`src/rtl/per_capture_pkg.sv`:
```
// per_pkg: shared widths, limits and FSM state type for the period-capture slice
package per_pkg;
  localparam int PER_W = 9;
  localparam logic [PER_W-1:0] PER_MAX = 9'h1FF;
  typedef enum logic [1:0] {WAIT_FIRST, MEAS, OVF} per_state_t;
endpackage

```
`src/rtl/per_capture_if.sv`:
```
// per_capture_if: measured signal, counter link and consumer handshake of per_capture
interface per_capture_if;
  import per_pkg::*;
  logic sig_in;
  logic [PER_W-1:0] period;
  logic rd;
  logic clr_period;
  logic [PER_W-1:0] per_val;
  logic per_rdy;
  logic ovfl;
  modport master(output sig_in, period, rd, input clr_period, per_val, per_rdy, ovfl);
  modport slave(input sig_in, period, rd, output clr_period, per_val, per_rdy, ovfl);
endinterface

```
`src/rtl/per_capture_edge_sync.sv`:
```
// edge_sync: multi-flop synchronizer plus history flop producing a one-cycle rise pulse
module edge_sync #(
  parameter int STAGES = 2
) (
  input  logic clk,
  input  logic rst,
  input  logic d,
  output logic rise
);
  logic [STAGES-1:0] sync;
  logic hist;
  // vld marks how far genuine samples have travelled since reset, so the reset
  // zeros in the chain are never mistaken for a low level preceding a rise
  logic [STAGES:0] vld;
  // shift the input through the synchronizer and remember the previous output
  always_ff @(posedge clk or posedge rst)
    if (rst) begin
      sync <= '0;
      hist <= 1'b0;
      vld  <= '0;
    end else begin
      sync <= {sync[STAGES-2:0], d};
      hist <= sync[STAGES-1];
      vld  <= {vld[STAGES-1:0], 1'b1};
    end
  assign rise = sync[STAGES-1] & ~hist & vld[STAGES];
endmodule

```
`src/rtl/per_capture.sv`:
```
// per_capture: edge-driven period capture FSM with ready/ack handshake and overflow flag
module per_capture
  import per_pkg::*;
#(
  parameter int SYNC_STAGES = 2
) (
  input logic clk,
  input logic rst,
  per_capture_if.slave bus
);
  per_state_t state;
  logic rise;
  logic [PER_W-1:0] per_val;
  logic per_rdy;
  logic ovfl;
  edge_sync #(.STAGES(SYNC_STAGES)) u_sync (
    .clk (clk),
    .rst (rst),
    .d   (bus.sig_in),
    .rise(rise)
  );
  // the counter is held cleared unless a measurement is running, and restarts on every edge
  always_comb bus.clr_period = (state != MEAS) | rise;
  assign bus.per_val = per_val;
  assign bus.per_rdy = per_rdy;
  assign bus.ovfl    = ovfl;
  // FSM plus capture/handshake registers; a capture after the rd clear wins on the same cycle
  always_ff @(posedge clk or posedge rst)
    if (rst) begin
      state   <= WAIT_FIRST;
      per_val <= '0;
      per_rdy <= 1'b0;
      ovfl    <= 1'b0;
    end else begin
      if (bus.rd) per_rdy <= 1'b0;
      case (state)
        WAIT_FIRST: if (rise) state <= MEAS;
        MEAS:
          if (rise && bus.period != PER_MAX) begin
            per_val <= bus.period + 9'd1;
            per_rdy <= 1'b1;
            ovfl    <= 1'b0;
          end else if (rise) ovfl <= 1'b1;
          else if (bus.period == PER_MAX) begin
            state <= OVF;
            ovfl  <= 1'b1;
          end
        OVF: if (rise) state <= MEAS;
        default: state <= WAIT_FIRST;
      endcase
    end
endmodule

```
`src/flat_wrapper.sv`:
```
// flat-port wrapper written by rule: the top's interface ports become plain ports
module per_capture_flat import per_pkg::*;
#(
  parameter int SYNC_STAGES = 2
)
  (clk, rst, bus_sig_in, bus_period, bus_rd, bus_clr_period, bus_per_val, bus_per_rdy, bus_ovfl);
  per_capture_if bus_i ();
  input logic clk;
  input logic rst;
  input wire logic [$bits(bus_i.sig_in)-1:0] bus_sig_in;
  input wire logic [$bits(bus_i.period)-1:0] bus_period;
  input wire logic [$bits(bus_i.rd)-1:0] bus_rd;
  output wire logic [$bits(bus_i.clr_period)-1:0] bus_clr_period;
  output wire logic [$bits(bus_i.per_val)-1:0] bus_per_val;
  output wire logic [$bits(bus_i.per_rdy)-1:0] bus_per_rdy;
  output wire logic [$bits(bus_i.ovfl)-1:0] bus_ovfl;
  assign bus_i.sig_in = bus_sig_in;
  assign bus_i.period = bus_period;
  assign bus_i.rd = bus_rd;
  assign bus_clr_period = bus_i.clr_period;
  assign bus_per_val = bus_i.per_val;
  assign bus_per_rdy = bus_i.per_rdy;
  assign bus_ovfl = bus_i.ovfl;
  per_capture #(.SYNC_STAGES(SYNC_STAGES)) u_core (.clk(clk), .rst(rst), .bus(bus_i));
endmodule
```
`config.mk`:
```
export PLATFORM = asap7
export DESIGN_NAME = per_capture_flat
export DESIGN_NICKNAME = d
export VERILOG_FILES = /design/src/rtl/per_capture_pkg.sv /design/src/rtl/per_capture_if.sv /design/src/rtl/per_capture_edge_sync.sv /design/src/rtl/per_capture.sv /design/src/flat_wrapper.sv
export SDC_FILE = /design/constraint.sdc
export NUM_CORES = 1
export LEC_CHECK = 0
export BUFFER_PORTS_ARGS = -buffer_cell BUFx2_ASAP7_75t_R
export CAP_MARGIN = 20
export CORE_ASPECT_RATIO = 0.8
export CORE_MARGIN = 1.2
export CORE_UTILIZATION = 46
export CORNER = TC
export CTS_BUF_LIST = BUFx16f_ASAP7_75t_R
export DETAILED_ROUTE_END_ITERATION = 7
export MAX_ROUTING_LAYER = M5
export PLACE_DENSITY = 0.71
export SLEW_MARGIN = 20
export SYNTH_ARGS = -nofsm -noshare
export SYNTH_HDL_FRONTEND = slang
export SYNTH_HIERARCHICAL = 1
export SYNTH_MINIMUM_KEEP_SIZE = 0
export SYNTH_SLANG_ARGS = --single-unit
export TNS_END_PERCENT = 50
```
`constraint.sdc`:
```
# times in ps, capacitances in fF
create_clock -name clk -period 340 [get_ports clk]
set_clock_uncertainty 5 [all_clocks]
set_input_delay 68 -clock clk [delete_from_list [all_inputs] [get_ports clk]]
set_output_delay 68 -clock clk [all_outputs]
set_load 0.5 [all_outputs]
```
`asap7_excerpts/config.mk`:
```
# From asap7/config.mk (excerpt)
# The design's config.mk overrides what is set with ?=.
export DONT_USE_CELLS          = *x1p*_ASAP7* *xp*_ASAP7*
export DONT_USE_CELLS          += SDF* ICG*
export IO_PLACER_H             ?= M4
export IO_PLACER_V             ?= M5
export PLACE_DENSITY ?= 0.60
export MIN_ROUTING_LAYER       ?= M2
export MIN_CLK_ROUTING_LAYER   ?= M4
export MAX_ROUTING_LAYER       ?= M7
```
`asap7_excerpts/tech.lef`:
```
# From asap7/lef/asap7_tech_1x_201209.lef (excerpt)
LAYER M2
  TYPE ROUTING ;
  DIRECTION HORIZONTAL ;
  WIDTH 0.018 ;
  PITCH 0.045 0.036 ;
END M2
LAYER M3
  TYPE ROUTING ;
  DIRECTION VERTICAL ;
  PITCH 0.036 ;
  WIDTH 0.018 ;
END M3
LAYER M4
  TYPE ROUTING ;
  DIRECTION HORIZONTAL ;
  PITCH 0.048 ;
  WIDTH 0.024 ;
END M4
LAYER M5
  TYPE ROUTING ;
  DIRECTION VERTICAL ;
  PITCH 0.048 ;
  WIDTH 0.024 ;
END M5
LAYER M6
  TYPE ROUTING ;
  DIRECTION HORIZONTAL ;
  PITCH 0.064 ;
  WIDTH 0.032 ;
END M6
LAYER M7
  TYPE ROUTING ;
  DIRECTION VERTICAL ;
  PITCH 0.064 ;
  WIDTH 0.032 ;
  TYPE ROUTING ;
  DIRECTION VERTICAL ;
END M7
# From asap7/lef/asap7sc7p5t_28_R_1x_220121a.lef (excerpt)
SITE asap7sc7p5t
  CLASS CORE ;
  SIZE 0.054 BY 0.270 ;
END asap7sc7p5t
```
`asap7_excerpts/setRC.tcl`:
```
# From asap7/setRC.tcl (excerpt)
# Resistance in kohm and capacitance in fF, per um of wire. Final timing uses extracted values instead.
set_layer_rc -layer M2 -resistance 4.62311E-02 -capacitance 1.84542E-01
set_layer_rc -layer M3 -resistance 3.63251E-02 -capacitance 1.53955E-01
set_layer_rc -layer M4 -resistance 2.03083E-02 -capacitance 1.89434E-01
set_layer_rc -layer M5 -resistance 1.93005E-02 -capacitance 1.71593E-01
set_layer_rc -layer M6 -resistance 1.18619E-02 -capacitance 1.76146E-01
set_layer_rc -layer M7 -resistance 1.25311E-02 -capacitance 1.47030E-01
set_wire_rc -signal -resistance 3.23151E-02 -capacitance 1.73323E-01
set_wire_rc -clock -resistance 5.13971E-02 -capacitance 1.44549E-01
```
`asap7_excerpts/cells.lib`:
```
/* Parts of the Liberty data used for synthesis and timing (excerpt, values as in the source).
   Cells: for some kinds of gate, the type with the most total area after synthesis of run 1. It
   also covers part of the worst setup path after layout of run 1. Delay tables are given for some
   arcs of that path, cut to the rows and columns near its slews and loads. The other tables are
   samples, cut to their first index points. Units and nominal conditions, the same in each file,
   are given once. Other cells, attributes and tables are omitted. */
/* asap7/lib/NLDM/asap7sc7p5t_AO_RVT_TT_nldm_211120.lib.gz */
library (asap7sc7p5t_AO_RVT_TT_nldm_211120) {
  delay_model : table_lookup;
  capacitive_load_unit (1,ff);
  leakage_power_unit : "1pW";
  time_unit : "1ps";
  voltage_unit : "1V";
  input_threshold_pct_fall : 50;
  input_threshold_pct_rise : 50;
  nom_temperature : 25;
  nom_voltage : 0.7;
  output_threshold_pct_fall : 50;
  output_threshold_pct_rise : 50;
  slew_lower_threshold_pct_fall : 10;
  slew_lower_threshold_pct_rise : 10;
  slew_upper_threshold_pct_fall : 90;
  slew_upper_threshold_pct_rise : 90;
  operating_conditions (PVT_0P7V_25C) {
    process : 1;
    temperature : 25;
    voltage : 0.7;
  }
  cell (AOI21x1_ASAP7_75t_R) {
    area : 0.11664;
    leakage_power () {
      value : 126.959;
    }
    pin (Y) {
      direction : output;
      function : "(!A1 * !B) + (!A2 * !B)";
      max_capacitance : 23.04;
    }
    pin (A1) {
      direction : input;
      capacitance : 1.11252;
      rise_capacitance : 1.09883;
      fall_capacitance : 1.11252;
    }
    pin (A2) {
      direction : input;
      capacitance : 0.963289;
      rise_capacitance : 0.963289;
      fall_capacitance : 0.962465;
    }
    pin (B) {
      direction : input;
      capacitance : 1.13437;
      rise_capacitance : 1.13437;
      fall_capacitance : 1.1324;
    }
  }
}
/* asap7/lib/NLDM/asap7sc7p5t_INVBUF_RVT_TT_nldm_220122.lib.gz */
library (asap7sc7p5t_INVBUF_RVT_TT_nldm_211120) {
  lu_table_template (delay_template_7x7_x1) {
    variable_1 : input_net_transition;
    variable_2 : total_output_net_capacitance;
  }
  cell (INVx1_ASAP7_75t_R) {
    area : 0.04374;
    leakage_power () {
      value : 51.1588;
    }
    pin (Y) {
      direction : output;
      function : "!A";
      max_capacitance : 46.08;
      timing () {
        related_pin : "A";
        timing_sense : negative_unate;
        timing_type : combinational;
        cell_fall (delay_template_7x7_x1) {
          index_1 ("10, 20");
          index_2 ("2.88, 5.76");
          values ( \
            "14.8368, 24.1492", \
            "18.4017, 27.697" \
          );
        }
      }
    }
    pin (A) {
      direction : input;
      capacitance : 0.619928;
      rise_capacitance : 0.619928;
      fall_capacitance : 0.619647;
    }
  }
  cell (INVx4_ASAP7_75t_R) {
    area : 0.08748;
    pin (Y) {
      direction : output;
      function : "!A";
      max_capacitance : 184.32;
      timing () {
        related_pin : "A";
        timing_sense : negative_unate;
        timing_type : combinational;
        cell_rise (delay_template_7x7_x1) {
          index_1 ("20, 40");
          index_2 ("2.88, 5.76, 11.52");
          values ( \
            "11.1416, 14.9496, 20.9625", \
            "14.9641, 20.2065, 28.0286" \
          );
        }
      }
    }
    pin (A) {
      direction : input;
      capacitance : 2.33645;
      rise_capacitance : 2.3361;
      fall_capacitance : 2.33645;
    }
  }
}
/* asap7/lib/NLDM/asap7sc7p5t_OA_RVT_TT_nldm_211120.lib.gz */
library (asap7sc7p5t_OA_RVT_TT_nldm_211120) {
  lu_table_template (delay_template_7x7_x1) {
    variable_1 : input_net_transition;
    variable_2 : total_output_net_capacitance;
  }
  cell (OA21x2_ASAP7_75t_R) {
    area : 0.10206;
    leakage_power () {
      value : 177.822;
    }
    pin (Y) {
      direction : output;
      function : "(A1 * B) + (A2 * B)";
      max_capacitance : 92.16;
      timing () {
        related_pin : "A2";
        timing_sense : positive_unate;
        timing_type : combinational;
        cell_rise (delay_template_7x7_x1) {
          index_1 ("20, 40, 80");
          index_2 ("1.44, 2.88");
          values ( \
            "25.0815, 28.7889", \
            "30.4579, 34.2161", \
            "37.5219, 41.3087" \
          );
        }
      }
    }
    pin (A1) {
      direction : input;
      capacitance : 0.554684;
      rise_capacitance : 0.547145;
      fall_capacitance : 0.554684;
    }
    pin (A2) {
      direction : input;
      capacitance : 0.584891;
      rise_capacitance : 0.583924;
      fall_capacitance : 0.584891;
    }
    pin (B) {
      direction : input;
      capacitance : 0.572654;
      rise_capacitance : 0.572654;
      fall_capacitance : 0.565111;
    }
  }
}
/* asap7/lib/NLDM/asap7sc7p5t_SEQ_RVT_TT_nldm_220123.lib */
library (asap7sc7p5t_SEQ_RVT_TT_nldm_220123) {
  lu_table_template (delay_template_7x7) {
    variable_1 : input_net_transition;
    variable_2 : total_output_net_capacitance;
  }
  power_lut_template (passive_power_template_7x1) {
    variable_1 : input_transition_time;
  }
  cell (DFFASRHQNx1_ASAP7_75t_R) {
    area : 0.37908;
    leakage_power () {
      value : 288.555;
    }
    pin (QN) {
      direction : output;
      function : "IQN";
      max_capacitance : 46.08;
      timing () {
        related_pin : "CLK";
        timing_sense : non_unate;
        timing_type : rising_edge;
        cell_fall (delay_template_7x7) {
          index_1 ("5, 10");
          index_2 ("0.72, 1.44, 2.88");
          values ( \
            "52.3163, 58.133, 67.2161", \
            "54.0278, 59.8579, 68.9454" \
          );
        }
      }
    }
    pin (CLK) {
      direction : input;
      capacitance : 0.462899;
      rise_capacitance : 0.462899;
      fall_capacitance : 0.461096;
      internal_power () {
        when : "(!D * !RESETN * !SETN * !QN)";
        rise_power (passive_power_template_7x1) {
          index_1 ("5, 10");
          values ( \
            "0.267014, 0.264108" \
          );
        }
      }
    }
    pin (D) {
      direction : input;
      capacitance : 0.561679;
      rise_capacitance : 0.561679;
      fall_capacitance : 0.558755;
    }
    pin (RESETN) {
      direction : input;
      capacitance : 0.73979;
      rise_capacitance : 0.73979;
      fall_capacitance : 0.737324;
    }
    pin (SETN) {
      direction : input;
      capacitance : 1.07945;
      rise_capacitance : 1.07724;
      fall_capacitance : 1.07945;
    }
    ff (IQN,IQNN) {
      clear : "!SETN";
      clocked_on : "CLK";
      next_state : "!D";
      preset : "!RESETN";
    }
  }
}
/* asap7/lib/NLDM/asap7sc7p5t_SIMPLE_RVT_TT_nldm_211120.lib.gz */
library (asap7sc7p5t_SIMPLE_RVT_TT_nldm_211120) {
  lu_table_template (delay_template_7x7_x1) {
    variable_1 : input_net_transition;
    variable_2 : total_output_net_capacitance;
  }
  cell (AND3x2_ASAP7_75t_R) {
    area : 0.10206;
    pin (Y) {
      direction : output;
      function : "(A * B * C)";
      max_capacitance : 92.16;
      timing () {
        related_pin : "B";
        timing_sense : positive_unate;
        timing_type : combinational;
        cell_rise (delay_template_7x7_x1) {
          index_1 ("5, 10, 20, 40");
          index_2 ("1.44, 2.88");
          values ( \
            "27.904, 32.1262", \
            "29.0595, 33.2905", \
            "31.3807, 35.5937", \
            "35.785, 40.0174" \
          );
        }
      }
    }
    pin (A) {
      direction : input;
      capacitance : 0.590458;
      rise_capacitance : 0.589166;
      fall_capacitance : 0.590458;
    }
    pin (B) {
      direction : input;
      capacitance : 0.550805;
      rise_capacitance : 0.550805;
      fall_capacitance : 0.539369;
    }
    pin (C) {
      direction : input;
      capacitance : 0.584114;
      rise_capacitance : 0.584114;
      fall_capacitance : 0.571866;
    }
  }
  cell (NOR2x2_ASAP7_75t_R) {
    area : 0.1458;
    pin (Y) {
      direction : output;
      function : "(!A * !B)";
      max_capacitance : 92.16;
      timing () {
        related_pin : "B";
        timing_sense : negative_unate;
        timing_type : combinational;
        cell_rise (delay_template_7x7_x1) {
          index_1 ("40, 80");
          index_2 ("5.76, 11.52");
          values ( \
            "27.949, 39.6375", \
            "36.6688, 52.0416" \
          );
        }
      }
    }
    pin (A) {
      direction : input;
      capacitance : 1.93079;
      rise_capacitance : 1.86264;
      fall_capacitance : 1.93079;
    }
    pin (B) {
      direction : input;
      capacitance : 2.05083;
      rise_capacitance : 2.05083;
      fall_capacitance : 2.04352;
    }
  }
  cell (OR3x1_ASAP7_75t_R) {
    area : 0.08748;
    pin (Y) {
      direction : output;
      function : "(A) + (B) + (C)";
      max_capacitance : 46.08;
      timing () {
        related_pin : "C";
        timing_sense : positive_unate;
        timing_type : combinational;
        cell_fall (delay_template_7x7_x1) {
          index_1 ("10, 20, 40");
          index_2 ("2.88, 5.76, 11.52");
          values ( \
            "38.621, 48.8835, 68.0187", \
            "40.6799, 50.9759, 70.111", \
            "44.4442, 54.7112, 73.8859" \
          );
        }
      }
    }
    pin (A) {
      direction : input;
      capacitance : 0.591509;
      rise_capacitance : 0.591509;
      fall_capacitance : 0.589412;
    }
    pin (B) {
      direction : input;
      capacitance : 0.553062;
      rise_capacitance : 0.541743;
      fall_capacitance : 0.553062;
    }
    pin (C) {
      direction : input;
      capacitance : 0.553348;
      rise_capacitance : 0.540973;
      fall_capacitance : 0.553348;
    }
  }
}
```
* Word level (Yosys, flattened, before mapping)
Cells that the tools add are included. Widths: inputs -> output; s select.
Operators by class: add/subtract/negate cells 1, mux-type cells 11, equal/unequal tests 9, bitwise logic cells 4, reductions and logical operators 7
Operator list (count):
- $add 9x1->9 const B | 1
- $eq 9x9->1 const B | 1
- $ne 9x9->1 const B | 1
- $mux 2 | 4
- $mux 1 | 6
- $ne 2x1->1 const B | 3
- $ne 2x2->1 const B | 2
- $pmux 2 s2 | 1
- $reduce_and 2->1 | 2
- $reduce_and 4->1 | 1
- $reduce_bool 3->1 | 1
- $and 1x1->1 | 2
- $eq 2x1->1 const B | 1
- $eq 2x2->1 const B | 1
- $logic_not 2->1 | 1
- $reduce_or 2->1 | 1
- $logic_and 1x1->1 | 1
- $not 1->1 | 1
- $or 1x1->1 | 1
Storage, ports and cells: input bits 13, register bits 19, output and inout port bits 12, logic and storage cells 39

* Logic depth before layout (Yosys ltp)
Gate-level depths: netlist of run 1.
word-level depth 6, gate-level depth with buffers 7, gate-level depth less buffers 6

* Modules after synthesis
The synthesis of run 1 kept the hierarchy.
Modules (own cells, without submodules):
- per_capture | cells an instance 75, times used 1, area an instance 10.950 um^2, seq. area each 4.928 um^2
- edge_sync | cells an instance 14, times used 1, area an instance 2.726 um^2, seq. area each 2.274 um^2

* Worst setup path before layout of run 1
Ideal clock, no wire load.
path kind register to register, from register u_core.u_sync.sync[1], to register u_core.per_val[0] (netlist: u_core/bus.per_val[0]), period minus slack after synthesis 259.5 ps, setup time 25.9 ps, slack 80.5 ps, data arrival time 228.6 ps, cell stages (with the launch flop) 8, required time 309.1 ps, cells stage by stage DFFASRHQNx1 > INVx4 > AND3x2 > INVx1 > OR3x1 > BUFx2 > OA21x2 > AOI21x1
On the way: cells in the longest elaborated chain, start to end 4
RTL lines:
- start, declared | line per_capture_edge_sync.sv:10 | logic [STAGES-1:0] sync;
- start signal, assigned | line per_capture_edge_sync.sv:22 | sync <= {sync[STAGES-2:0], d};
- $and 1x1->1 (2 in a row) | line per_capture_edge_sync.sv:26 | assign rise = sync[STAGES-1] & ~hist & vld[STAGES];
- net u_core.rise | line per_capture.sv:12 | logic rise;
- $logic_and 1x1->1 | line per_capture.sv:39 | if (rise && bus.period != PER_MAX) begin
- $reduce_and 2->1 (no source line)
- end signal, assigned | line per_capture.sv:40 | per_val <= bus.period + 9'd1;
- end, declared | line per_capture.sv:13 | logic [PER_W-1:0] per_val;
The timed path passes the listed nets, and every way through them passes these cells. A chain may end at the register's enable or synchronous reset.

* Final worst setup path of run 1
from register u_core.u_sync.sync[1], to register u_core.per_val[1] (netlist: u_core/bus.per_val[1])
The elaborated chain is that of the path after synthesis.

* Use of the excerpt's cells after synthesis of run 1
Cells by type:
- DFFASRHQNx1 | count 19, area 7.203 um^2
- OA21x2 | count 11, area 1.123 um^2
- AOI21x1 | count 8, area 0.933 um^2
- INVx1 | count 21, area 0.919 um^2
- OR3x1 | count 5, area 0.437 um^2
- NOR2x2 | count 1, area 0.146 um^2
- AND3x2 | count 1, area 0.102 um^2
- INVx4 | count 1, area 0.087 um^2
- types not in the excerpt (13) | count 22, area 2.726 um^2
- total | count 89, area 13.676 um^2

* Slew, load and delay along the final worst setup path of run 1
With extracted wires. A load is pins plus wire; the timer also models wire resistance, so a delay can differ from the table's value at that load.
Launch: path kind register to register, launch clock arrival 35.4 ps
Arc by arc:
- DFFASRHQNx1 | arc CLK -> QN, transitions rise -> fall, wire delay to the input 0.0 ps, slew at the input 9.7 ps, fanout 1, load 2.36 fF, cell delay 65.5 ps
- INVx4 | arc A -> Y, transitions fall -> rise, wire delay to the input 0.2 ps, slew at the input 35.0 ps, fanout 2, load 1.28 fF, cell delay 11.3 ps
- AND3x2 | arc B -> Y, transitions rise -> rise, wire delay to the input 0.1 ps, slew at the input 12.0 ps, fanout 2, load 1.32 fF, cell delay 29.1 ps
- INVx1 | arc A -> Y, transitions rise -> fall, wire delay to the input 0.0 ps, slew at the input 13.8 ps, fanout 3, load 2.98 fF, cell delay 16.3 ps
- OR3x1 | arc C -> Y, transitions fall -> fall, wire delay to the input 0.4 ps, slew at the input 23.8 ps, fanout 11, load 9.36 fF, cell delay 62.7 ps
- NOR2x2 | arc B -> Y, transitions fall -> rise, wire delay to the input 1.4 ps, slew at the input 73.6 ps, fanout 10, load 10.38 fF, cell delay 46.3 ps
- OA21x2 | arc A2 -> Y, transitions rise -> rise, wire delay to the input 1.4 ps, slew at the input 66.0 ps, fanout 1, load 0.78 fF, cell delay 33.3 ps
At the end point: data arrival time 303.5 ps, required time 352.9 ps, slack 49.4 ps

==> out/results.env, run 1 <==
WHS_ENDPOINT='u_core/u_sync/sync[0]'
CLOCK_TREE_FROM_TRITONCTS='built'
CRITPATHBUFINV=2
AVGROUTEDWIREPERCELL_UM=1.32
SYNTH_FF_TYPE='DFFASRHQNx1'
SYNTH-WARNING-COUNT=34
FILL_CELLS=161
GRT_OVF=0
TOTAL_ITERATIONS_OF_THE_FIRST_DETAILED_ROUTING_RUN=2
DRC=0
FLOORPLAN.INITIALDENSITY_PCT=49.3
POWER_FRAC_COMB_PCT=20.0
CRIT_PATH_MAX_FANOUT=11
TOP_CELL_FAMILY_BY_DELAY_ON_THE_CRITICAL_PATH='simple AND/OR/NAND/NOR gates'
GRT.TOTAL_USAGE_PCT=6.40
CLOCKROOTBUFFER='BUFx16f'
WIRELENGTH_UM=220
DRTANTENNAVIOLNETS=0
MOSTFREQUENTLAYOUTCELL='BUFx2'
POWER.SHARE.SEQUENTIAL_PCT=36.0
INSERTION_DELAY_PS=35
DIE_AREA_UM2=61.8
CLOCKPOWERSHARE_PCT=44.1
TIMING.FINAL.SETUP_VIOLATIONS=0
ROWS=17
POST-ROUTE-PERIOD-UTIL_PCT=85.5
SYNTH_AREA_PER_CELL_UM2=0.154
ROUTEDLENGTHM2_UM=77
FINAL_PERIOD_MINUS_WORST_SETUP_SLACK_PS=291
CRIT_CHAIN='INVx4 > AND3x2 > INVx1 > OR3x1 > NOR2x2 > OA21x2'
TIMING.CRITICAL_PATH.ARRIVAL_PS=303
CRIT_TYPE='reg2reg'
MAXSLEWVIOLCOUNT=0
ASYNC_SET_RESET_FLOP_SHARE_OUT_OF_SYNTHESIS_PCT=100
M4ROUTEDLENGTH_UM=16
POST_CTS_RESIZED=0
FINAL_NETS=147
DPL-INSTANCE-AREA_UM2=17.0
CRITICAL-PATH-MAX-STAGE-DELAY_PS=65
POST-LAYOUT-TOTAL-POWER_mW=0.198
REGTOREGSETUPSLACK_PS=49
WORST_SLACK_PS=49.4
R2R_END='u_core/bus.per_val[1]'
NET_SWITCHING_SHARE_OF_THE_TOTAL_POWER_PCT=24.0
GR-USAGE-M4_PCT=1.66
GRT.M2_USAGE_PCT=9.14
GRT_PASS1_VIAS=884
POST-DP-HPWL_UM=175
CP-STARTPOINT='u_core/u_sync/sync[1]'
SYNTH.FF_LATCH_COUNT=19
MAXSLEWHEADROOM_PCT=66.0
FINAL_LAYOUT_SIZE_SUFFIX_GT1_SHARE_PCT=41.4
DRT_FIRST_ITER_VIOLATIONS=28
GPL.FINAL_WEIGHTED_CONGESTION=0.503
TOTAL_LEAKAGE_POWER_nW=12.4
OUTCOME='completed'
TOP_USAGE_LAYER='M3'
SWITCHINGPOWER_mW=0.0477
BUFFER_PORTS.INSERTED=24
YOSYSSEQAREASHARE_PCT=52.7
NUMCTSBUFFERS=3
GRTUSAGEM3_PCT=10.2
FINALNONFILLERCELLS=167
DETAILEDPLACE.WORSTSLACK_PS=48.5
TIMING_HOLD_VIOLATIONS_FINAL=0
COMMONEST_CELLS_AFTER_ROUTING_FILL_AND_TAPS_ASIDE='BUFx2, INVx1, TIEHIx1'
CP_SLOWEST_CELL='DFFASRHQNx1'
REG2REG_FROM='u_core/u_sync/sync[1]'
DIEWIDTH_UM=8.50
HOLD_PATH.CLASS='in2reg'
WORST_HOLD_PATH.NUM_CELLS=1
M3ROUTEDLENGTH_UM=110
P_PER_AREA_nW_PER_UM2=11000
RSZ_0062_RAISED_AFTER_GLOBAL_ROUTING='false'
CLK_PIN_SLEW_PS=10
VIAS_PER_CELL=5.36
NUMPLACEDINSTANCES=163
WORST_SETUP_PATH_END_KIND='flip-flop'
AREA.GROWTH.SYNTH_TO_FINAL_PCT=31.7
DIODES=0
GRT_START_MAX_NET_PINS=14
CLOCK_SINK_COUNT=19
MAX_CAP_VIOL_COUNT=0
CTS_BUFFER_DEPTH=2
NETLIST_AREA_UM2=13.7
BOUNDARYPINS=25
DESIGN_AREA_UM2=18.0
POST_SYNTHESIS_CELLS=89
WORST-R2R-CELL-COUNT=6
CTS_SETUP_BUFFERS=0
VDD_IR_MAX_mV=3.22
CRIT_PATH_START_KIND='flip-flop'
TIMING_WORST_SLEW_PIN_VALUE_PS=109
VIA_COUNT=895
H-TREE-DEPTH=1
GRT_FIRST_PASS_WIRELENGTH_UM=375
POST_SYNTH_NUM_CELL_TYPES=21
DIEHEIGHT_UM=7.28
HOLD_FIX_BUFFER_COUNT_AFTER_CTS=0
FINAL.SETUP.TNS_PS=0
MIN_FROM='bus_sig_in'
FMAX_MHz=3440
CELL_INTERNAL_PWR_mW=0.151
COREAREA_UM2=27.8
CP.REQUIRED_PS=353
[power groups by stage]
stage	logic (mW)	clock network, mW	registers, mW
2_1_floorplan	0.0252	0	0.0717
3_3_place_gp	0.0397	0	0.0722
3_5_place_dp	0.0398	0	0.0723
4_1_cts	0.0401	0.0880	0.0714
5_1_grt	0.0424	0.0906	0.0721
6_report	0.0396	0.0874	0.0714
[layer usage]
layer / share of wire (%) / vias to the layer above
M4: 7.3 / 17
M6: 0 / 0
M7: 0 / -
M3: 50 / 42
M2: 35 / 489
M5: 7.3 / 0
M1: - / 347
[area by class of cell]
cell class	instances	area (µm²)	share of cell area [%]
inverter	22	1.01	5.59
sequential	19	7.20	40.0
tie	20	0.875	4.86
multi-input combinational	44	5.16	28.7
timing repair buffer	24	1.75	9.72
tap	34	0.991	5.51
clock inverter	1	0.0583	0.324
clock buffer	3	0.962	5.34
[cells by family (layout without fill, tap and decap cells)]
| logic type | count (synthesis) | in the layout | synth area share, % |
|---|---|---|---|
| other | 2 | 20 | 0.640 |
| flip-flops | 19 | 19 | 52.7 |
| AND/OR/NAND/NOR | 17 | 17 | 14.6 |
| buffers and inverters | 24 | 50 | 8.96 |
| XOR/XNOR | 5 | 5 | 5.86 |
| AO/OA/AOI/OAI | 22 | 22 | 17.3 |
[worst reg2reg max path: cells and delay by family (launching register included)]
kind / cells / stage delay (ps)
buffers and inverters: 2 / 28
DFF: 1 / 65
and+or+nand+nor: 3 / 140
AOI/OAI and AO/OA: 1 / 35
[flip-flops by register name (all words and copies together) (netlist names)]
| name | cells |
|---|---|
| u_core/u_sync/vld | 3 |
| u_core/u_sync/hist | 1 |
| u_core/state | 2 |
| u_core/u_sync/sync | 2 |
| u_core/bus.ovfl | 1 |
| u_core/bus.per_rdy | 1 |
| u_core/bus.per_val | 9 |
[stage by stage]
step / hold WS [ps] / util, %
2_1_floorplan: 41.6 / -
3_3_place_gp: 41.7 / 61.2
3_5_place_dp: 42.4 / 61.2
4_1_cts: 29.0 / 64.9
5_1_grt: 28.4 / 64.9
6_report: 29.6 / 64.9
[synthesized netlist by cell type (2+ instances only)]
cell          n  area (µm²)
AOI21x1       8       0.933
OA21x2       11        1.12
INVx1        21       0.919
AND5x2        2       0.583
DFFASRHQNx1  19        7.20
AND3x1        3       0.262
TIEHIx1       2      0.0875
XOR2x2        2       0.321
OR2x2         2       0.175
OR3x1         5       0.437
AND2x2        2       0.175
XNOR2x2       3       0.481
[worst max path at each step]
stage,depth (start not counted),endpoint
2_1_floorplan,7,u_core/bus.per_val[0]
5_1_grt,6,u_core/bus.per_val[1]
6_report,6,u_core/bus.per_val[1]
3_3_place_gp,5,u_core/bus.per_val[0]
3_5_place_dp,5,u_core/bus.per_val[0]
4_1_cts,6,u_core/bus.per_val[1]
(Power assumes the default switching activity.)
==> run 2, diff against run 1 <==
--- a/config.mk
+++ b/config.mk
@@ -9,12 +9,12 @@
 export CAP_MARGIN = 20
 export CORE_ASPECT_RATIO = 0.8
 export CORE_MARGIN = 1.2
-export CORE_UTILIZATION = 46
+export CORE_UTILIZATION = 48
 export CORNER = TC
 export CTS_BUF_LIST = BUFx16f_ASAP7_75t_R
 export DETAILED_ROUTE_END_ITERATION = 7
 export MAX_ROUTING_LAYER = M5
-export PLACE_DENSITY = 0.71
+export PLACE_DENSITY = 0.76
 export SLEW_MARGIN = 20
 export SYNTH_ARGS = -nofsm -noshare
 export SYNTH_HDL_FRONTEND = slang
==> constraint.sdc (replaced) <==
# times in ps, capacitances in fF
create_clock -name clk -period 240 [get_ports clk]
set_clock_uncertainty 5 [all_clocks]
set_input_delay 48 -clock clk [delete_from_list [all_inputs] [get_ports clk]]
set_output_delay 48 -clock clk [all_outputs]
set_load 0.5 [all_outputs]
==> run 2 against run 1 <==
  * Hold slack worse by 20 ps
  * Die area decreased by 2.9%
  * Count of clock-buffer cells in the layout stayed put
  * Sequential share of layout area shrank 3.4 points
  * Power rose by 45%
  * Largest cell class unchanged
==> out/results.env, run 2 (same netlist as run 1, synthesis figures left out) <==
CP.REQUIRED_PS=252  # -100 ps
TIMING_WORST_SLEW_PIN_VALUE_PS=110  # +0.669 ps
FINAL_LAYOUT_SIZE_SUFFIX_GT1_SHARE_PCT=49.0  # +7.6 points
HOLD_PATH.CLASS='in2reg'
TOP_CELL_FAMILY_BY_DELAY_ON_THE_CRITICAL_PATH='simple AND/OR/NAND/NOR gates'
CRIT_PATH_START_KIND='flip-flop'
FMAX_MHz=4170  # +21%
RSZ_0062_RAISED_AFTER_GLOBAL_ROUTING='true'
TIMING.CRITICAL_PATH.ARRIVAL_PS=252  # -51 ps
GRT_FIRST_PASS_WIRELENGTH_UM=407  # +8.5%
MAXSLEWHEADROOM_PCT=65.7  # -0.21 points
CLOCK_SINK_COUNT=19  # unchanged
BOUNDARYPINS=25  # unchanged
VIAS_PER_CELL=5.20  # -3.0%
FINISH.UTILIZATION_PCT=72.9  # +8.0 points
OUTCOME='completed'
DIE_AREA_UM2=60.0  # -2.9%
GRT_PASS1_VIAS=986  # +12%
DIODES=0  # unchanged
P_PER_AREA_nW_PER_UM2=14600  # +32%
TIMING.FINAL.SETUP_VIOLATIONS=0  # unchanged
BUFFER_PORTS.INSERTED=24  # unchanged
INSERTION_DELAY_PS=35  # about the same
LARGEST_REGISTERS='u_core/bus.per_val x9, u_core/u_sync/vld x3'
WORST_HOLD_PATH.NUM_CELLS=1  # unchanged
AREA.GROWTH.SYNTH_TO_FINAL_PCT=43.9
COMMONEST_CELLS_AFTER_ROUTING_FILL_AND_TAPS_ASIDE='BUFx2, INVx1, TIEHIx1'
TIMING_HOLD_VIOLATIONS_FINAL=0  # unchanged
MAX_CAP_VIOL_COUNT=0  # unchanged
POST-DP-HPWL_UM=187  # +6.9%
POST-ROUTE-PERIOD-UTIL_PCT=99.8  # +14 points
CLK_PIN_SLEW_PS=10  # about the same
FLOORPLAN.INITIALDENSITY_PCT=50.6  # +1.4 points
HOLD_SLACK_PS=9.83  # -19.8 ps
CRIT_CHAIN='INVx4 > AND3x4 > INVx3 > OR3x2 > BUFx6f > OA21x2 > AOI21x1'
WORST_SETUP_PATH_END_KIND='flip-flop'
GRT.TOTAL_USAGE_PCT=6.96  # +0.55 points
DIEHEIGHT_UM=7.17  # -1.4%
REGISTERS.TOP_BY_FF_COUNT='u_core/bus.per_val'
H-TREE-DEPTH=1  # unchanged
DRT_FIRST_ITER_VIOLATIONS=20  # -29%
AVGROUTEDWIREPERCELL_UM=1.25  # -5.4%
CRIT_TYPE='reg2reg'
GRT_START_MAX_NET_PINS=14  # unchanged
WIRELENGTH_UM=228  # +3.6%
HOLD_FIX_BUFFER_COUNT_AFTER_CTS=0  # unchanged
R2R_END='u_core/bus.per_val[4]'
FINAL_PERIOD_MINUS_WORST_SETUP_SLACK_PS=240  # -51.0 ps
VIA_COUNT=951  # +6.3%
MIN_FROM='bus_sig_in'
DRTANTENNAVIOLNETS=0  # unchanged
ROWS=17  # unchanged
MOSTFREQUENTLAYOUTCELL='BUFx2'
FINAL_NETS=163  # +11%
VDD_IR_MAX_mV=9.53  # +200%
CLOCK_TREE_FROM_TRITONCTS='built'
CRITICAL-PATH-MAX-STAGE-DELAY_PS=66  # about the same
WHS_ENDPOINT='u_core/u_sync/sync[0]'
DRC=0  # unchanged
LARGEST_REG_FLOPS=9  # unchanged
GPL.FINAL_WEIGHTED_CONGESTION=0.505  # +0.28%
REGTOREGSETUPSLACK_PS=0.4  # -49 ps
CRITPATHBUFINV=3  # +1
COREAREA_UM2=27.0  # -2.7%
REG2REG_FROM='u_core/u_sync/sync[1]'
CLOCKROOTBUFFER='BUFx16f'
MAXSLEWVIOLCOUNT=0  # unchanged
CRIT_PATH_MAX_FANOUT=5  # -6
TOTAL_LEAKAGE_POWER_nW=15.4  # +25%
CP_SLOWEST_CELL='DFFASRHQNx1'
TOTAL_ITERATIONS_OF_THE_FIRST_DETAILED_ROUTING_RUN=2  # unchanged
GRT_OVF=0  # unchanged
CTS_BUFFER_DEPTH=2  # unchanged
WORST-R2R-CELL-COUNT=7  # +1
NUMCTSBUFFERS=3  # unchanged
DIEWIDTH_UM=8.37  # -1.5%
-- run 2: area by class of cell --
| class | instances | area, µm² |
|---|---|---|
| tap | 34 | 0.991 |
| fill | 143 | 7.33 |
| timing repair buffer | 40 | 3.28 |
| multi-input combinational | 44 | 5.28 |
| sequential | 19 | 7.20 |
| clock inverter | 1 | 0.0583 |
| clock buffer | 3 | 0.962 |
| tie | 20 | 0.875 |
| inverter | 22 | 1.04 |
-- run 2: how the worst max path moves through the flow --
stage                     startpoint               endpoint  depth (start not counted)
3_3_place_gp   u_core/u_sync/sync[1]  u_core/bus.per_val[6]                          7
3_5_place_dp   u_core/u_sync/sync[1]  u_core/bus.per_val[7]                          7
2_1_floorplan  u_core/u_sync/sync[1]  u_core/bus.per_val[0]                          7
4_1_cts        u_core/u_sync/sync[1]  u_core/bus.per_val[3]                          7
6_report       u_core/u_sync/sync[1]  u_core/bus.per_val[4]                          7
5_1_grt        u_core/u_sync/sync[1]  u_core/bus.per_val[2]                          7
-- run 2: where the power goes --
part | switching (mW) | total (mW) | internal (mW)
combinational | 0.0267 | 0.0620 | 0.0352
sequential | 0.00603 | 0.101 | 0.0951
clock | 0.0366 | 0.124 | 0.0876
-- run 2: timing repair --
action,CTS,global route
setup endpoints to repair,9,10
resized for setup,2,1
pin swaps,0,2
setup buffers,2,1
endpoints found under the hold margin,0,0
-- run 2: layer usage --
metal	wire length (µm)	vias up	track usage, %
M2	81	512	9.92
M4	12	17	1.76
M7	0	-	-
M1	-	379	-
M3	120	43	11.7
M6	0	0	-
M5	14	0	2.64
-- run 2: worst reg2reg max path, stage by stage, from the launching register on --
cell	delay [ps]
DFFASRHQNx1	66
INVx4	13
AND3x4	27
INVx3	7
OR3x2	42
BUFx6f	24
OA21x2	25
AOI21x1	12
-- run 2: stage by stage --
stage	instance area (µm²)	setup slack (ps)	total power, mW	TNS, ps	cells
after global routing	19.7	-6.79	0.296	-47.0	183
after detailed placement	18.3	-9.26	0.163	-57.4	176
after CTS	19.6	-0.406	0.288	-0.406	182
after floorplan	14.6	-2.02	0.138	-7.36	107
after global placement	18.3	-8.65	0.162	-43.1	176
final	19.7	0.418	0.287	0	183
==> run 3, diff against run 2 <==
--- a/config.mk
+++ b/config.mk
@@ -9,12 +9,13 @@
 export CAP_MARGIN = 20
 export CORE_ASPECT_RATIO = 0.8
 export CORE_MARGIN = 1.2
-export CORE_UTILIZATION = 48
+export CORE_UTILIZATION = 49
 export CORNER = TC
 export CTS_BUF_LIST = BUFx16f_ASAP7_75t_R
 export DETAILED_ROUTE_END_ITERATION = 7
 export MAX_ROUTING_LAYER = M5
-export PLACE_DENSITY = 0.76
+export PLACE_DENSITY = 0.75
+export SKIP_CTS_REPAIR_TIMING = 1
 export SLEW_MARGIN = 20
 export SYNTH_ARGS = -nofsm -noshare
 export SYNTH_HDL_FRONTEND = slang
==> constraint.sdc (replaced) <==
# times in ps, capacitances in fF
create_clock -name clk -period 300 [get_ports clk]
set_clock_uncertainty 5 [all_clocks]
set_input_delay 60 -clock clk [delete_from_list [all_inputs] [get_ports clk]]
set_output_delay 60 -clock clk [all_outputs]
set_load 0.5 [all_outputs]
==> run 3 against run 2 <==
  * Die area down 1.4%
  * Maximum frequency down 16%
  * Via count down 5.9%
  * Critical path type unchanged
  * Highest routed layer unchanged
  * Largest power group unchanged
  * Clock power down 20%
==> out/results.env, run 3 (same netlist as run 1, synthesis figures left out) <==
FINISH.UTILIZATION_PCT=71.2  # -1.6 points
DIEWIDTH_UM=8.31  # -0.73%
M4ROUTEDLENGTH_UM=19  # +58%
INSERTION_DELAY_PS=36  # about the same
CTS_BUFFER_DEPTH=2  # unchanged
GRT_START_MAX_NET_PINS=14  # unchanged
WORST-R2R-CELL-COUNT=6  # -1
H-TREE-DEPTH=1  # unchanged
POWER_FRAC_COMB_PCT=20.0  # -1.6 points
TIMING.FINAL.SETUP_VIOLATIONS=0  # unchanged
CRIT_TYPE='reg2reg'
GRT_OVF=0  # unchanged
DRTANTENNAVIOLNETS=0  # unchanged
LARGEST_REG_FLOPS=9  # unchanged
CP.REQUIRED_PS=313  # +61 ps
POWER.SHARE.SEQUENTIAL_PCT=36.0  # +0.8 points
FILL_CELLS=139  # -2.8%
CLK_PIN_SLEW_PS=10  # about the same
BUFFER_PORTS.INSERTED=24  # unchanged
MAXSLEWHEADROOM_PCT=66.0  # +0.28 points
REGISTERS.TOP_BY_FF_COUNT='u_core/bus.per_val'
TOTAL_LEAKAGE_POWER_nW=12.4  # -20%
AREA.GROWTH.SYNTH_TO_FINAL_PCT=31.2
FINAL_NETS=147  # -9.8%
WIRELENGTH_UM=222  # -2.6%
WORST_SETUP_PATH_END_KIND='flip-flop'
ROUTEDLENGTHM2_UM=81  # unchanged
DRC=0  # unchanged
FINAL.SETUP.TNS_PS=0  # unchanged
MOSTFREQUENTLAYOUTCELL='BUFx2'
CELL_INTERNAL_PWR_mW=0.171  # -22%
POST-DP-HPWL_UM=177  # -5.2%
HOLD_PATH.CLASS='in2reg'
NET_SWITCHING_SHARE_OF_THE_TOTAL_POWER_PCT=24.1  # about the same
GRT.TOTAL_USAGE_PCT=6.70  # -0.25 points
FLOORPLAN.INITIALDENSITY_PCT=54.3  # +3.7 points
GPL.FINAL_WEIGHTED_CONGESTION=0.505  # +0.14%
MAX_CAP_VIOL_COUNT=0  # unchanged
DIODES=0  # unchanged
CLOCKPOWERSHARE_PCT=44.0  # +0.8 points
GRT_FIRST_PASS_WIRELENGTH_UM=370  # -9.1%
FINAL_LAYOUT_SIZE_SUFFIX_GT1_SHARE_PCT=41.4  # -7.6 points
TOTAL_ITERATIONS_OF_THE_FIRST_DETAILED_ROUTING_RUN=2  # unchanged
WORST_HOLD_PATH.NUM_CELLS=1  # unchanged
DIEHEIGHT_UM=7.13  # -0.68%
VIAS_PER_CELL=5.42  # +4.4%
COMMONEST_CELLS_AFTER_ROUTING_FILL_AND_TAPS_ASIDE='BUFx2, INVx1, TIEHIx1'
NUMCTSBUFFERS=3  # unchanged
ROWS=16  # -1
RSZ_0062_RAISED_AFTER_GLOBAL_ROUTING='false'
CLOCK_SINK_COUNT=19  # unchanged
CRIT_PATH_START_KIND='flip-flop'
BOUNDARYPINS=25  # unchanged
M3ROUTEDLENGTH_UM=105  # -13%
CLOCKROOTBUFFER='BUFx16f'
P_PER_AREA_nW_PER_UM2=12500  # -14%
COREAREA_UM2=25.2  # -6.7%
LARGEST_REGISTERS='u_core/bus.per_val x9, u_core/u_sync/vld x3'
TIMING_WORST_SLEW_PIN_VALUE_PS=109  # -0.902 ps
FMAX_MHz=3490  # -16%
AVGROUTEDWIREPERCELL_UM=1.35  # +8.0%
OUTCOME='completed'
GRT_PASS1_VIAS=876  # -11%
DIE_AREA_UM2=59.2  # -1.4%
TIMING.CRITICAL_PATH.ARRIVAL_PS=299  # +47 ps
CLOCK_TREE_FROM_TRITONCTS='built'
POST-ROUTE-PERIOD-UTIL_PCT=95.4  # -4.5 points
VDD_IR_MAX_mV=7.10  # -25%
MAXSLEWVIOLCOUNT=0  # unchanged
SWITCHINGPOWER_mW=0.0543  # -22%
VIA_COUNT=895  # -5.9%
DRT_FIRST_ITER_VIOLATIONS=5  # -75%
FINAL_PERIOD_MINUS_WORST_SETUP_SLACK_PS=286  # +46.5 ps
TIMING_HOLD_VIOLATIONS_FINAL=0  # unchanged
CRIT_PATH_MAX_FANOUT=11  # +6
[run 3: routing by layer]
layer	global-route usage, %	part of all wire [%]
M6	-	0
M7	-	0
M3	9.68	47
M2	9.51	36
M5	3.17	6.8
M4	3.12	8.6
[run 3: final timing paths]
check                                       from                     to  slack, ps
setup / recovery           u_core/u_sync/sync[1]  u_core/bus.per_val[8]         14
hold / removal                        bus_sig_in  u_core/u_sync/sync[0]         21
setup reg to reg           u_core/u_sync/sync[1]  u_core/bus.per_val[8]         14
hold reg to reg            u_core/u_sync/sync[0]  u_core/u_sync/sync[1]         42
max in group asynchronous                    rst  u_core/bus.per_val[5]        222
min in group asynchronous                    rst  u_core/u_sync/sync[0]         31
[run 3: final cells by class]
cell class	count	area, µm²	area share, %
clock buffers	3	0.962	5.36
inverters	22	1.01	5.61
repair buffers	24	1.75	9.75
clock inverters	1	0.0583	0.325
flip-flops and latches	19	7.20	40.1
multi-input cells	44	5.16	28.8
tie cells	20	0.875	4.87
well taps	32	0.933	5.20
[run 3: power groups by stage]
stage	Combinational, mW	Clock [mW]	Sequential [mW]
CTS	0.0457	0.0994	0.0812
finish	0.0450	0.0991	0.0810
detailed placement	0.0454	0	0.0821
global route	0.0481	0.102	0.0817
global placement	0.0450	0	0.0820
floorplan	0.0285	0	0.0813
[run 3: critical path: stages (launching register included)]
cell and delay, ps:
DFFASRHQNx1 66, INVx4 11, AND3x2 29, INVx1 15, OR3x1 62, NOR2x2 45
OA21x2 33
[run 3: through the flow]
stage                     instances  hold slack [ps]  area, µm²  setup WS, ps  total power, mW
after global placement          161             41.7       16.9          18.4            0.127
after detailed placement        161             42.0       16.9          15.6            0.128
after CTS                       165             20.9       17.9          13.6            0.226
after floorplan                 107             41.6       14.5          40.5            0.110
final                           165             21.3       17.9          13.9            0.225
after global routing            165             20.4       17.9          2.76            0.231
